### config.mk
export PLATFORM = asap7
export DESIGN_NAME = nfc_page_seq_flat
export DESIGN_NICKNAME = d
export VERILOG_FILES = /design/src/rtl/nfc_page_seq_pkg.sv /design/src/rtl/nfc_page_seq_if.sv /design/src/rtl/nfc_seq_rom.sv /design/src/rtl/nfc_page_seq.sv /design/src/flat_wrapper.sv
export SDC_FILE = /design/constraint.sdc
export NUM_CORES = 1
export LEC_CHECK = 0
export BUFFER_PORTS_ARGS = -buffer_cell BUFx2_ASAP7_75t_R
export CAP_MARGIN = 15
export CORE_MARGIN = 1.2
export CORE_UTILIZATION = 55
export CORNER = WC
export DETAILED_ROUTE_END_ITERATION = 12
export GPL_TIMING_DRIVEN = 0
export PLACE_DENSITY = 0.78
export SETUP_SLACK_MARGIN = 30.0
export SYNTH_ARGS = -nofsm -noshare
export SYNTH_HDL_FRONTEND = slang
export SYNTH_SLANG_ARGS = --single-unit
### constraint.sdc
# times in ps, capacitances in fF
create_clock -name nfc_clk -period 2480 [get_ports nfc_clk]
set_input_delay 372 -clock nfc_clk [delete_from_list [all_inputs] [get_ports nfc_clk]]
set_output_delay 372 -clock nfc_clk [all_outputs]
set_load 1 [all_outputs]
### src/rtl/nfc_page_seq_pkg.sv
// Shared definitions for the NFC page sequencer: register offsets, ECC parity
// sizes, FSM/phase encodings, the latched page descriptor and helpers.
package nfc_page_seq_pkg;

    localparam logic [8:0] NFC_IF_CTRL0_OFFSET      = 9'h004;
    localparam logic [8:0] NFC_IF_CMD_OFFSET        = 9'h008;
    localparam logic [8:0] NFC_IF_STATUS_OFFSET     = 9'h00C;
    localparam logic [8:0] NFC_ROW_ADDR0_OFFSET     = 9'h010;
    localparam logic [8:0] NFC_ROW_ADDR1_OFFSET     = 9'h011;
    localparam logic [8:0] NFC_ROW_ADDR2_OFFSET     = 9'h012;
    localparam logic [8:0] NFC_ROW_ADDR3_OFFSET     = 9'h013;
    localparam logic [8:0] NFC_COLUMN_ADDR0_OFFSET  = 9'h014;
    localparam logic [8:0] NFC_COLUMN_ADDR1_OFFSET  = 9'h015;
    localparam logic [8:0] NFC_COLUMN_ADDR2_OFFSET  = 9'h016;
    localparam logic [8:0] NFC_COLUMN_ADDR3_OFFSET  = 9'h017;
    localparam logic [8:0] NFC_ADDR_CNT_OFFSET      = 9'h018;
    localparam logic [8:0] NFC_BLK_LEN0_OFFSET      = 9'h020;
    localparam logic [8:0] NFC_BLK_LEN1_OFFSET      = 9'h021;
    localparam logic [8:0] NFC_RED_LEN_OFFSET       = 9'h022;
    localparam logic [8:0] NFC_ECC_CFG0_OFFSET      = 9'h028;
    localparam logic [8:0] NFC_ECC_CFG1_OFFSET      = 9'h029;
    localparam logic [8:0] NFC_ECC_CTRL_OFFSET      = 9'h02A;
    localparam logic [8:0] NFC_TRN_CNT0_OFFSET      = 9'h030;
    localparam logic [8:0] NFC_TRN_CNT1_OFFSET      = 9'h031;
    localparam logic [8:0] NFC_RAND_SEED3_OFFSET    = 9'h03B;

    localparam logic [7:0] NFC_ECC_PAR_T4 = 8'd7;
    localparam logic [7:0] NFC_ECC_PAR_T8 = 8'd13;
    localparam logic [7:0] NFC_IF_CTRL0_ADDR_GO = 8'h02;

    typedef enum logic [2:0] {
        ST_IDLE,
        ST_WR,
        ST_GAP,
        ST_POLL_RD,
        ST_POLL_CHK,
        ST_DONE,
        ST_ERR
    } seq_state_t;

    typedef enum logic [1:0] {
        PH_CMD,
        PH_ADDR,
        PH_CFG
    } seq_phase_t;

    typedef struct packed {
        logic [7:0]  cmd;
        logic [31:0] row_addr;
        logic [31:0] col_addr;
        logic [5:0]  addr_cnt;
        logic [9:0]  blk_len;
        logic [4:0]  red_len;
        logic        ecc_en;
        logic        ecc_t8;
        logic        ecc_enc;
        logic [7:0]  rnd_seed;
        logic [7:0]  if_ctrl;
    } seq_desc_t;

    // Bytes moved in the data phase: payload plus ECC parity when enabled.
    function automatic logic [15:0] trn_count(input seq_desc_t d);
        logic [15:0] par;
        par = 16'd0;
        if (d.ecc_en)
            par = d.ecc_t8 ? {8'd0, NFC_ECC_PAR_T8} : {8'd0, NFC_ECC_PAR_T4};
        return {6'b0, d.blk_len} + par;
    endfunction

    function automatic seq_phase_t next_phase(input seq_phase_t p);
        case (p)
            PH_CMD:  return PH_ADDR;
            default: return PH_CFG;
        endcase
    endfunction

endpackage

### src/rtl/nfc_page_seq_if.sv
// Byte-wide NFC register port: the sequencer is the master, the NFC the slave.
interface nfc_page_seq_if;
    logic [8:0] mif_nfc_reg_addr;
    logic       mif_nfc_reg_wr;
    logic       mif_nfc_reg_rd;
    logic [7:0] mif_nfc_reg_din;
    logic [7:0] nfc_mif_reg_dout;

    modport master (
        output mif_nfc_reg_addr,
        output mif_nfc_reg_wr,
        output mif_nfc_reg_rd,
        output mif_nfc_reg_din,
        input  nfc_mif_reg_dout
    );

    modport slave (
        input  mif_nfc_reg_addr,
        input  mif_nfc_reg_wr,
        input  mif_nfc_reg_rd,
        input  mif_nfc_reg_din,
        output nfc_mif_reg_dout
    );
endinterface

### src/rtl/nfc_seq_rom.sv
// Write table for each sequencer phase: maps (phase, step, descriptor) to the
// register offset, data byte and a flag marking the final write of the phase.
module nfc_seq_rom
    import nfc_page_seq_pkg::*;
(
    input  seq_phase_t phase,
    input  logic [3:0] idx,
    input  seq_desc_t  desc,
    output logic [8:0] offset,
    output logic [7:0] data,
    output logic       last
);
    logic [15:0] trn;

    assign trn = trn_count(desc);

    always_comb begin
        offset = '0;
        data   = '0;
        last   = 1'b0;
        case (phase)
            PH_CMD: begin
                offset = NFC_IF_CMD_OFFSET;
                data   = desc.cmd;
                last   = 1'b1;
            end
            PH_ADDR: begin
                case (idx)
                    4'd0: begin offset = NFC_ROW_ADDR0_OFFSET;    data = desc.row_addr[7:0];   end
                    4'd1: begin offset = NFC_ROW_ADDR1_OFFSET;    data = desc.row_addr[15:8];  end
                    4'd2: begin offset = NFC_ROW_ADDR2_OFFSET;    data = desc.row_addr[23:16]; end
                    4'd3: begin offset = NFC_ROW_ADDR3_OFFSET;    data = desc.row_addr[31:24]; end
                    4'd4: begin offset = NFC_COLUMN_ADDR0_OFFSET; data = desc.col_addr[7:0];   end
                    4'd5: begin offset = NFC_COLUMN_ADDR1_OFFSET; data = desc.col_addr[15:8];  end
                    4'd6: begin offset = NFC_COLUMN_ADDR2_OFFSET; data = desc.col_addr[23:16]; end
                    4'd7: begin offset = NFC_COLUMN_ADDR3_OFFSET; data = desc.col_addr[31:24]; end
                    4'd8: begin offset = NFC_ADDR_CNT_OFFSET;     data = {2'b0, desc.addr_cnt}; end
                    4'd9: begin
                        offset = NFC_IF_CTRL0_OFFSET;
                        data   = NFC_IF_CTRL0_ADDR_GO;
                        last   = 1'b1;
                    end
                    default: last = 1'b1;
                endcase
            end
            PH_CFG: begin
                case (idx)
                    4'd0: begin offset = NFC_BLK_LEN0_OFFSET;   data = desc.blk_len[7:0];          end
                    4'd1: begin offset = NFC_BLK_LEN1_OFFSET;   data = {6'b0, desc.blk_len[9:8]};  end
                    4'd2: begin offset = NFC_RED_LEN_OFFSET;    data = {3'b0, desc.red_len};       end
                    4'd3: begin offset = NFC_ECC_CFG0_OFFSET;   data = desc.blk_len[7:0];          end
                    4'd4: begin offset = NFC_ECC_CFG1_OFFSET;   data = {6'b0, desc.blk_len[9:8]};  end
                    4'd5: begin
                        offset = NFC_ECC_CTRL_OFFSET;
                        data   = {5'b0, desc.ecc_enc, desc.ecc_t8, desc.ecc_en};
                    end
                    4'd6: begin offset = NFC_TRN_CNT0_OFFSET;   data = trn[7:0];      end
                    4'd7: begin offset = NFC_TRN_CNT1_OFFSET;   data = trn[15:8];     end
                    4'd8: begin offset = NFC_RAND_SEED3_OFFSET; data = desc.rnd_seed; end
                    4'd9: begin
                        offset = NFC_IF_CTRL0_OFFSET;
                        data   = desc.if_ctrl;
                        last   = 1'b1;
                    end
                    default: last = 1'b1;
                endcase
            end
            default: last = 1'b1;
        endcase
    end
endmodule

### src/rtl/nfc_page_seq.sv
// Page-operation sequencer: latches a descriptor, replays the NFC register
// writes phase by phase and polls IF_STATUS for idle between phases.
module nfc_page_seq
    import nfc_page_seq_pkg::*;
#(
    parameter logic [15:0] POLL_MAX = 16'hFFFF,
    parameter int unsigned WR_GAP   = 1
)(
    input  logic                  nfc_clk,
    input  logic                  rst_nfc,
    input  logic                  seq_start,
    input  logic [7:0]            seq_cmd,
    input  logic [31:0]           seq_row_addr,
    input  logic [31:0]           seq_col_addr,
    input  logic [5:0]            seq_addr_cnt,
    input  logic [9:0]            seq_blk_len,
    input  logic [4:0]            seq_red_len,
    input  logic                  seq_ecc_en,
    input  logic                  seq_ecc_t8,
    input  logic                  seq_ecc_enc,
    input  logic [7:0]            seq_rnd_seed,
    input  logic [7:0]            seq_if_ctrl,
    nfc_page_seq_if.master        reg_bus,
    output logic                  seq_busy,
    output logic                  seq_done,
    output logic                  seq_err
);
    seq_state_t state;
    seq_phase_t phase;
    seq_desc_t  desc_q;
    seq_desc_t  live_desc;
    logic [3:0] idx;
    logic       last_q;
    logic [15:0] poll_cnt;

    seq_phase_t rom_phase;
    logic [3:0] rom_idx;
    seq_desc_t  rom_desc;
    logic [8:0] rom_offset;
    logic [7:0] rom_data;
    logic       rom_last;

    assign live_desc = '{cmd: seq_cmd, row_addr: seq_row_addr, col_addr: seq_col_addr,
                         addr_cnt: seq_addr_cnt, blk_len: seq_blk_len, red_len: seq_red_len,
                         ecc_en: seq_ecc_en, ecc_t8: seq_ecc_t8, ecc_enc: seq_ecc_enc,
                         rnd_seed: seq_rnd_seed, if_ctrl: seq_if_ctrl};

    // The ROM looks one write ahead: on accept it sees the live descriptor,
    // and on a successful poll it sees step 0 of the following phase.
    always_comb begin
        rom_phase = phase;
        rom_idx   = idx;
        rom_desc  = desc_q;
        if (state == ST_IDLE) begin
            rom_phase = PH_CMD;
            rom_idx   = '0;
            rom_desc  = live_desc;
        end else if (state == ST_POLL_CHK) begin
            rom_phase = next_phase(phase);
            rom_idx   = '0;
        end
    end

    nfc_seq_rom u_rom (
        .phase  (rom_phase),
        .idx    (rom_idx),
        .desc   (rom_desc),
        .offset (rom_offset),
        .data   (rom_data),
        .last   (rom_last)
    );

    always_ff @(posedge nfc_clk or posedge rst_nfc) begin
        if (rst_nfc) begin
            state                    <= ST_IDLE;
            phase                    <= PH_CMD;
            desc_q                   <= '0;
            idx                      <= '0;
            last_q                   <= 1'b0;
            poll_cnt                 <= '0;
            reg_bus.mif_nfc_reg_addr <= '0;
            reg_bus.mif_nfc_reg_wr   <= 1'b0;
            reg_bus.mif_nfc_reg_rd   <= 1'b0;
            reg_bus.mif_nfc_reg_din  <= '0;
            seq_busy                 <= 1'b0;
            seq_done                 <= 1'b0;
            seq_err                  <= 1'b0;
        end else begin
            case (state)
                ST_IDLE: begin
                    if (seq_start) begin
                        desc_q                   <= live_desc;
                        phase                    <= PH_CMD;
                        idx                      <= 4'd1;
                        last_q                   <= rom_last;
                        reg_bus.mif_nfc_reg_wr   <= 1'b1;
                        reg_bus.mif_nfc_reg_addr <= rom_offset;
                        reg_bus.mif_nfc_reg_din  <= rom_data;
                        seq_busy                 <= 1'b1;
                        state                    <= ST_WR;
                    end
                end
                ST_WR, ST_GAP: begin
                    reg_bus.mif_nfc_reg_wr   <= 1'b0;
                    reg_bus.mif_nfc_reg_addr <= '0;
                    reg_bus.mif_nfc_reg_din  <= '0;
                    if (state == ST_WR && WR_GAP != 0) begin
                        state <= ST_GAP;
                    end else if (last_q) begin
                        poll_cnt                 <= '0;
                        reg_bus.mif_nfc_reg_rd   <= 1'b1;
                        reg_bus.mif_nfc_reg_addr <= NFC_IF_STATUS_OFFSET;
                        state                    <= ST_POLL_RD;
                    end else begin
                        idx                      <= idx + 4'd1;
                        last_q                   <= rom_last;
                        reg_bus.mif_nfc_reg_wr   <= 1'b1;
                        reg_bus.mif_nfc_reg_addr <= rom_offset;
                        reg_bus.mif_nfc_reg_din  <= rom_data;
                        state                    <= ST_WR;
                    end
                end
                ST_POLL_RD: begin
                    reg_bus.mif_nfc_reg_rd   <= 1'b0;
                    reg_bus.mif_nfc_reg_addr <= '0;
                    state                    <= ST_POLL_CHK;
                end
                ST_POLL_CHK: begin
                    if (!reg_bus.nfc_mif_reg_dout[0]) begin
                        if (phase == PH_CFG) begin
                            seq_done <= 1'b1;
                            seq_busy <= 1'b0;
                            state    <= ST_DONE;
                        end else begin
                            phase                    <= next_phase(phase);
                            idx                      <= 4'd1;
                            last_q                   <= rom_last;
                            reg_bus.mif_nfc_reg_wr   <= 1'b1;
                            reg_bus.mif_nfc_reg_addr <= rom_offset;
                            reg_bus.mif_nfc_reg_din  <= rom_data;
                            state                    <= ST_WR;
                        end
                    end else if (poll_cnt == POLL_MAX) begin
                        seq_err  <= 1'b1;
                        seq_busy <= 1'b0;
                        state    <= ST_ERR;
                    end else begin
                        poll_cnt                 <= poll_cnt + 16'd1;
                        reg_bus.mif_nfc_reg_rd   <= 1'b1;
                        reg_bus.mif_nfc_reg_addr <= NFC_IF_STATUS_OFFSET;
                        state                    <= ST_POLL_RD;
                    end
                end
                ST_DONE, ST_ERR: begin
                    seq_done <= 1'b0;
                    seq_err  <= 1'b0;
                    phase    <= PH_CMD;
                    idx      <= '0;
                    state    <= ST_IDLE;
                end
                default: state <= ST_IDLE;
            endcase
        end
    end
endmodule
### src/flat_wrapper.sv
// flat-port wrapper written by rule: the top's interface ports become plain ports
module nfc_page_seq_flat import nfc_page_seq_pkg::*;
#(
    parameter logic [15:0] POLL_MAX = 16'hFFFF,
    parameter int unsigned WR_GAP   = 1
)
  (nfc_clk, rst_nfc, seq_start, seq_cmd, seq_row_addr, seq_col_addr, seq_addr_cnt, seq_blk_len, seq_red_len, seq_ecc_en, seq_ecc_t8, seq_ecc_enc, seq_rnd_seed, seq_if_ctrl, seq_busy, seq_done, seq_err, reg_bus_mif_nfc_reg_addr, reg_bus_mif_nfc_reg_wr, reg_bus_mif_nfc_reg_rd, reg_bus_mif_nfc_reg_din, reg_bus_nfc_mif_reg_dout);
  nfc_page_seq_if reg_bus_i ();
  input  logic nfc_clk;
  input  logic rst_nfc;
  input  logic seq_start;
  input  logic [7:0] seq_cmd;
  input  logic [31:0] seq_row_addr;
  input  logic [31:0] seq_col_addr;
  input  logic [5:0] seq_addr_cnt;
  input  logic [9:0] seq_blk_len;
  input  logic [4:0] seq_red_len;
  input  logic seq_ecc_en;
  input  logic seq_ecc_t8;
  input  logic seq_ecc_enc;
  input  logic [7:0] seq_rnd_seed;
  input  logic [7:0] seq_if_ctrl;
  output logic seq_busy;
  output logic seq_done;
  output logic seq_err;
  output wire logic [$bits(reg_bus_i.mif_nfc_reg_addr)-1:0] reg_bus_mif_nfc_reg_addr;
  output wire logic [$bits(reg_bus_i.mif_nfc_reg_wr)-1:0] reg_bus_mif_nfc_reg_wr;
  output wire logic [$bits(reg_bus_i.mif_nfc_reg_rd)-1:0] reg_bus_mif_nfc_reg_rd;
  output wire logic [$bits(reg_bus_i.mif_nfc_reg_din)-1:0] reg_bus_mif_nfc_reg_din;
  input wire logic [$bits(reg_bus_i.nfc_mif_reg_dout)-1:0] reg_bus_nfc_mif_reg_dout;
  assign reg_bus_mif_nfc_reg_addr = reg_bus_i.mif_nfc_reg_addr;
  assign reg_bus_mif_nfc_reg_wr = reg_bus_i.mif_nfc_reg_wr;
  assign reg_bus_mif_nfc_reg_rd = reg_bus_i.mif_nfc_reg_rd;
  assign reg_bus_mif_nfc_reg_din = reg_bus_i.mif_nfc_reg_din;
  assign reg_bus_i.nfc_mif_reg_dout = reg_bus_nfc_mif_reg_dout;
  nfc_page_seq #(.POLL_MAX(POLL_MAX), .WR_GAP(WR_GAP)) u_core (.nfc_clk(nfc_clk), .rst_nfc(rst_nfc), .seq_start(seq_start), .seq_cmd(seq_cmd), .seq_row_addr(seq_row_addr), .seq_col_addr(seq_col_addr), .seq_addr_cnt(seq_addr_cnt), .seq_blk_len(seq_blk_len), .seq_red_len(seq_red_len), .seq_ecc_en(seq_ecc_en), .seq_ecc_t8(seq_ecc_t8), .seq_ecc_enc(seq_ecc_enc), .seq_rnd_seed(seq_rnd_seed), .seq_if_ctrl(seq_if_ctrl), .reg_bus(reg_bus_i), .seq_busy(seq_busy), .seq_done(seq_done), .seq_err(seq_err));
endmodule
==> results of run 1 <==
## path summary, 6_finish.rpt
kind / slack [ps] / to / depth (start not counted) / startpoint
max in group asynchronous: 2057 / u_core.state[2] / 4 / rst_nfc
hold reg to reg: 82 / u_core.reg_bus.mif_nfc_reg_addr[4] / 1 / u_core.reg_bus.mif_nfc_reg_addr[4]
hold / removal: 82 / u_core.reg_bus.mif_nfc_reg_addr[4] / 1 / u_core.reg_bus.mif_nfc_reg_addr[4]
setup / recovery: 1468 / u_core.reg_bus.mif_nfc_reg_din[0] / 15 / u_core.state[0]
min in group asynchronous: 256 / u_core.desc_q[22] / 2 / rst_nfc
setup reg to reg: 1468 / u_core.reg_bus.mif_nfc_reg_din[0] / 15 / u_core.state[0]
## sequential cells by signal (all words and copies together), names as in the netlist
register                         cells
u_core.desc_q                      112
u_core.poll_cnt                     16
u_core.reg_bus.mif_nfc_reg_din       8
u_core.reg_bus.mif_nfc_reg_addr      6
u_core.idx                           4
u_core.state                         3
u_core.phase                         2
u_core.last_q                        1
u_core.reg_bus.mif_nfc_reg_rd        1
u_core.reg_bus.mif_nfc_reg_wr        1
u_core.seq_busy                      1
u_core.seq_done                      1
u_core.seq_err                       1
## through the flow
| step | std cells | power, mW | cell area [µm²] |
|---|---|---|---|
| 4_1_cts | 1364 | 0.3977 | 161.0 |
| 6_report | 1364 | 0.3995 | 161.0 |
| 3_3_place_gp | 1328 | 0.3393 | 153.3 |
| 5_1_grt | 1364 | 0.4124 | 161.0 |
| 2_1_floorplan | 1080 | 0.3068 | 140.2 |
| 3_5_place_dp | 1332 | 0.3409 | 154.6 |
## routing by layer
metal  track usage [%]  part of all wire [%]  wire (µm)
M3               24.44                    49       1598
M4               3.568                    14        442
M2               29.38                    35       1142
M5               2.531                   2.6         85
M7                   0                     0          0
M6                   0                     0          0
## cells by family (layout without fill, tap and decap cells)
| kind of cell | after synthesis | after routing | synth area share (%) |
|---|---|---|---|
| other cells | 2 | 160 | 0.06565 |
| compound gates | 332 | 332 | 28.13 |
| flops | 157 | 157 | 44.66 |
| xor+xnor | 5 | 5 | 0.6018 |
| buf+inv | 118 | 288 | 5.405 |
| fa+ha+maj | 1 | 1 | 0.1532 |
| simple gates | 307 | 307 | 20.98 |
## final cells by class
cell class	count	area share, %
repair buffers	138	6.863
inverters	53	1.467
plain buffers	65	3.033
flip-flops and latches	157	36.96
clock inverters	14	1.784
multi-input cells	645	41.27
well taps	114	2.064
tie cells	160	4.346
clock buffers	18	2.218
## power by group
group          switching, mW  internal [mW]  leakage [nW]  total (mW)
clock network         0.0287         0.0277           110      0.0565
registers             0.0215         0.0974           399       0.119
logic                  0.110          0.113          1070       0.224
total                  0.160          0.238          1580       0.399
## cell usage after synthesis, drive strengths merged
cell,count,share of area [%]
BUF,65,3.7
OA21,155,12
FA,1,0.15
TIELO,1,0.033
AND2,33,2.2
AND3,22,1.4
AOI21,14,1.2
OAI21,24,2.1
AO32,1,0.088
XOR2,2,0.24
AOI211,5,0.66
AO33,1,0.11
NOR2,27,1.8
OA22,11,1.2
AO221,6,0.66
AO21,61,4.0
AOI221,1,0.15
DFFASRHQN,157,45
OA33,1,0.11
INV,53,1.7
XNOR2,3,0.36
OR4,13,1.0
AND5,2,0.18
AND4,9,0.70
OR5,8,0.71
OR2,16,1.1
AO211,2,0.35
TIEHI,1,0.033
OA211,17,1.5
AO222,2,0.26
OA222,20,2.6
OR3,30,2.0
NAND3,3,0.36
OAI22,11,1.2
NOR3,1,0.12
NAND2,143,9.4
==> impl_metrics.env, run 1 <==
export IMPL_status="completed"
export IMPL_fp_dieW_um=17.97
export IMPL_grt_usage_pct=12.21
export IMPL_ys_warn_count=1
export IMPL_vias=10489
export IMPL_final_cell_mix="BUFx2 (193), DFFASRHQNx1 (157), TIEHIx1 (157)"
export IMPL_yosysSeqAreaShare_pct=44.66
export IMPL_hold_viol=0
export IMPL_dp_hpwl_um=2464
export IMPL_path_cells="NAND3x1, BUFx3, BUFx2, BUFx3, BUFx2, OA21x2, FAx1, AND3x1, OR4x1, AO222x2, BUFx2, OR5x1, OA211x2, OA222x2, OAI22x1"
export IMPL_grt_pass1_wl_um=5033
export IMPL_place_congestion=0.5974
export IMPL_period_share_pct=40.80
export IMPL_dieHeight_um=17.97
export IMPL_fillers=1310
export IMPL_crit_top_cell="BUFx2"
export IMPL_period_minus_slack_ps=1012
export IMPL_leakage_nw=1577
export IMPL_grt_max_degree=42
export IMPL_setup_viol=0
export IMPL_cp_top_family="buffers and inverters"
export IMPL_std_cell_rows=57
export IMPL_numCtsBuffers=17
export IMPL_postCtsSetupBuffers=0
export IMPL_cts_repair_resized=0
export IMPL_max_stage_delay_ps=129
export IMPL_seq_area_um2=59.52
export IMPL_finalMaxSlewViolations=0
export IMPL_dieArea_um2=322.7
export IMPL_drt_total_wl_um=3269
export IMPL_postCtsHoldBufs=0
export IMPL_clockBufferDepth=2
export IMPL_fmax_ghz=0.9884
export IMPL_start_kind="flip-flop"
export IMPL_syn_inst=922
export IMPL_cts_tree="done"
export IMPL_ctsHtreeMaxLevel=4
export IMPL_hold_slack_ps=82.45
export IMPL_final_common_cell="BUFx2"
export IMPL_drt_initial_drc_count=227
export IMPL_fin_util_pct=67.52
export IMPL_wl_per_cell_um=2.397
export IMPL_drtAntennaViolNets=0
export IMPL_clk_latency_ps=129
export IMPL_power_density_nw_per_um2=2481
export IMPL_crit_type="reg -> reg"
export IMPL_port_buffers=134
export IMPL_synth_cell_types=44
export IMPL_grt_pass1_vias=9607
export IMPL_core_area_um2=238.5
export IMPL_via_per_inst=7.690
export IMPL_hp_class="reg -> reg"
export IMPL_peakVddDrop_uv=962.9
export IMPL_avgSynthCellArea_um2=0.1445
export IMPL_fin_ws_ps=1468
export IMPL_worst_pin_slew_ps=144.7
export IMPL_crit_arrival_ps=1102
export IMPL_syn_area_um2=133.3
export IMPL_dr_pass1_iters=4
export IMPL_multi_input_comb_area_um2=66.46
export IMPL_dp_slack_ps=1458
export IMPL_start_util_pct=55.87
export IMPL_fin_tns_setup_ps=0
export IMPL_critPathRequiredTime_ps=2570
export IMPL_clock_sinks=157
export IMPL_finish_net_count=1361
export IMPL_grt_overflow=0
export IMPL_drc=0
export IMPL_antennaDiodeCount=0
export IMPL_critPathMaxFanout=10
export IMPL_rsz0062_at_grt="false"
export IMPL_drv_cap=0
export IMPL_clk_pin_slew_ps=26
export IMPL_layout_drive_gt1_share_pct=40.40
export IMPL_areaGrowthSynthToFinish_pct=20.84
export IMPL_cp_buffers_inverters=5
export IMPL_clock_skew_ps=10.22
export IMPL_ioPinCount=145
export IMPL_cts_root_buf="BUFx4"
export IMPL_relSlewSlack_pct=54.78
export IMPL_cpMaxStageDelayCell="DFFASRHQNx1"
export IMPL_cp_end_kind="flip-flop"
export IMPL_synth_seq_cells=157
Note: power is estimated with default switching activity, not from simulation.
==> run 2: changes to the inputs <==
clock period = 1033 ps   (was 2480 ps; I/O delays follow)
==> run 2 against run 1 <==
Net effect:
- register-to-register slack lost 1400 ps
- setup slack lost 1400 ps
- non-clock buffer count grew 1
==> impl_metrics.env, run 2 (synthesized netlist as in run 1, its figures left out) <==
export IMPL_hp_class="in -> async"
export IMPL_clock_sinks=157
export IMPL_peakVddDrop_uv=2310
export IMPL_wl_m2_um=1128
export IMPL_antennaDiodeCount=0
export IMPL_clk_latency_ps=129
export IMPL_vias=10479
export IMPL_m3_length_um=1585
export IMPL_place_area_um2=154.6
export IMPL_setup_viol=0
export IMPL_areaGrowthSynthToFinish_pct=20.92
export IMPL_period_minus_slack_ps=965.8
export IMPL_dieHeight_um=17.97
export IMPL_grt_pass1_vias=9607
export IMPL_port_buffers=134
export IMPL_fillers=1310
export IMPL_start_util_pct=55.87
export IMPL_seq_area_um2=59.52
export IMPL_path_cells="BUFx3, NAND3x1, BUFx3, BUFx3, BUFx3, BUFx3, OA21x2, FAx1, AND3x1, OR4x1, AO222x2, BUFx2, OR5x1, OA211x2, OA222x2, OAI22x1"
export IMPL_dieArea_um2=322.7
export IMPL_multi_input_comb_area_um2=66.46
export IMPL_numCtsBuffers=17
export IMPL_drc=0
export IMPL_grt_overflow=0
export IMPL_clock_skew_ps=10.48
export IMPL_worst_pin_slew_ps=151.6
export IMPL_final_common_cell="BUFx2"
export IMPL_via_per_inst=7.677
export IMPL_drt_total_wl_um=3263
export IMPL_rsz0062_at_grt="false"
export IMPL_critPathMaxFanout=10
export IMPL_drv_cap=0
export IMPL_finalMaxSlewViolations=0
export IMPL_status="completed"
export IMPL_fmax_ghz=1.035
export IMPL_fin_ws_ps=67.21
export IMPL_clk_pin_slew_ps=31
export IMPL_stdcell_area_um2=161.1
export IMPL_dr_pass1_iters=4
export IMPL_grt_usage_pct=12.21
export IMPL_postCtsHoldBufs=0
export IMPL_wl_per_cell_um=2.390
export IMPL_crit_top_cell="BUFx3"
export IMPL_largest_register="u_core.desc_q"
export IMPL_cp_end_kind="flip-flop"
export IMPL_leakage_nw=1579
export IMPL_power_mw=0.9574
export IMPL_std_cell_rows=57
export IMPL_place_congestion=0.5974
export IMPL_start_kind="flip-flop"
export IMPL_cpMaxStageDelayCell="DFFASRHQNx1"
export IMPL_grt_pass1_wl_um=5033
export IMPL_critPathRequiredTime_ps=1122
export IMPL_largest_register_ffs=112
export IMPL_cts_tree="done"
export IMPL_relSlewSlack_pct=52.64
export IMPL_grt_max_degree=42
export IMPL_power_density_nw_per_um2=5942
export IMPL_fp_dieW_um=17.97
export IMPL_period_share_pct=93.49
export IMPL_crit_arrival_ps=1055
export IMPL_top_regs="u_core.desc_q x112, u_core.poll_cnt x16, u_core.reg_bus.mif_nfc_reg_din x8"
export IMPL_ctsHtreeMaxLevel=4
export IMPL_final_cell_mix="BUFx2 (192), DFFASRHQNx1 (157), TIEHIx1 (157)"
export IMPL_drtAntennaViolNets=0
export IMPL_cts_root_buf="BUFx4"
export IMPL_hold_viol=0
export IMPL_max_stage_delay_ps=88
export IMPL_fin_util_pct=67.56
export IMPL_core_area_um2=238.5
export IMPL_fin_tns_setup_ps=0
export IMPL_layout_drive_gt1_share_pct=40.45
export IMPL_dp_hpwl_um=2464
export IMPL_crit_type="reg -> reg"
export IMPL_ioPinCount=145
export IMPL_dp_slack_ps=41.27
export IMPL_finish_net_count=1362
export IMPL_clockBufferDepth=2
export IMPL_drt_initial_drc_count=236
export IMPL_dr_wl_m4_um=461
-- run 2: cell types whose count changed in the layout (fill, tap and decap cells not counted) --
cell,previous run,this run
BUFx2,193,192
BUFx3,5,7
-- run 2: cell type report --
cell class	instances	share of cell area [%]
sequential	157	36.93
multi-input combinational	645	41.24
tap	114	2.063
buffer	65	3.049
tie	160	4.343
clock inverter	14	1.782
timing repair buffer	139	6.904
clock buffer	18	2.217
inverter	53	1.466
-- run 2: through the flow --
stage | hold slack [ps] | instances
6_report | 40.03 | 1365
3_3_place_gp | 83.89 | 1328
5_1_grt | 34.42 | 1365
4_1_cts | 39.04 | 1364
3_5_place_dp | 83.66 | 1332
2_1_floorplan | 79.14 | 1080
-- run 2: critical path, delay by kind of cell, from the launching register on --
family,cells,cell delay (ps)
AO/OA/AOI/OAI,5,247
flip-flops,1,88
adder cells (fa/ha/maj),1,52
buffers and inverters,6,313
AND/OR/NAND/NOR,4,215
-- run 2: path summary, 6_finish.rpt --
check	start	endpoint	cells after the start	slack, ps
max	u_core.state[1]	u_core.reg_bus.mif_nfc_reg_din[0]	16	67
min	rst_nfc	u_core.desc_q[22]	2	40
max reg2reg	u_core.state[1]	u_core.reg_bus.mif_nfc_reg_din[0]	16	67
min reg2reg	u_core.reg_bus.mif_nfc_reg_addr[4]	u_core.reg_bus.mif_nfc_reg_addr[4]	1	83
max in group asynchronous	rst_nfc	u_core.state[2]	4	827
min in group nfc_clk	seq_row_addr[26]	u_core.desc_q[98]	2	56
-- run 2: power breakdown --
| part | internal [mW] | total [mW] | switching, mW | leakage [nW] |
|---|---|---|---|---|
| Combinational | 0.272 | 0.537 | 0.264 | 1070 |
| Sequential | 0.234 | 0.285 | 0.0512 | 399 |
| Clock | 0.0666 | 0.135 | 0.0687 | 110 |
-- run 2: routing by layer --
metal	global-route usage, %	vias to the layer above	part of all wire, %
M5	2.531	0	2.7
M2	29.38	5705	35
M7	0	-	0
M3	24.44	950	49
M6	0	0	0
M4	3.568	101	14
M1	-	3723	-
-- run 2: repair_timing --
action | in CTS | in global routing
endpoints found under the hold margin | 0 | 0
resized for setup | 0 | 2
setup endpoints to repair | 0 | 1
setup buffers | 0 | 1
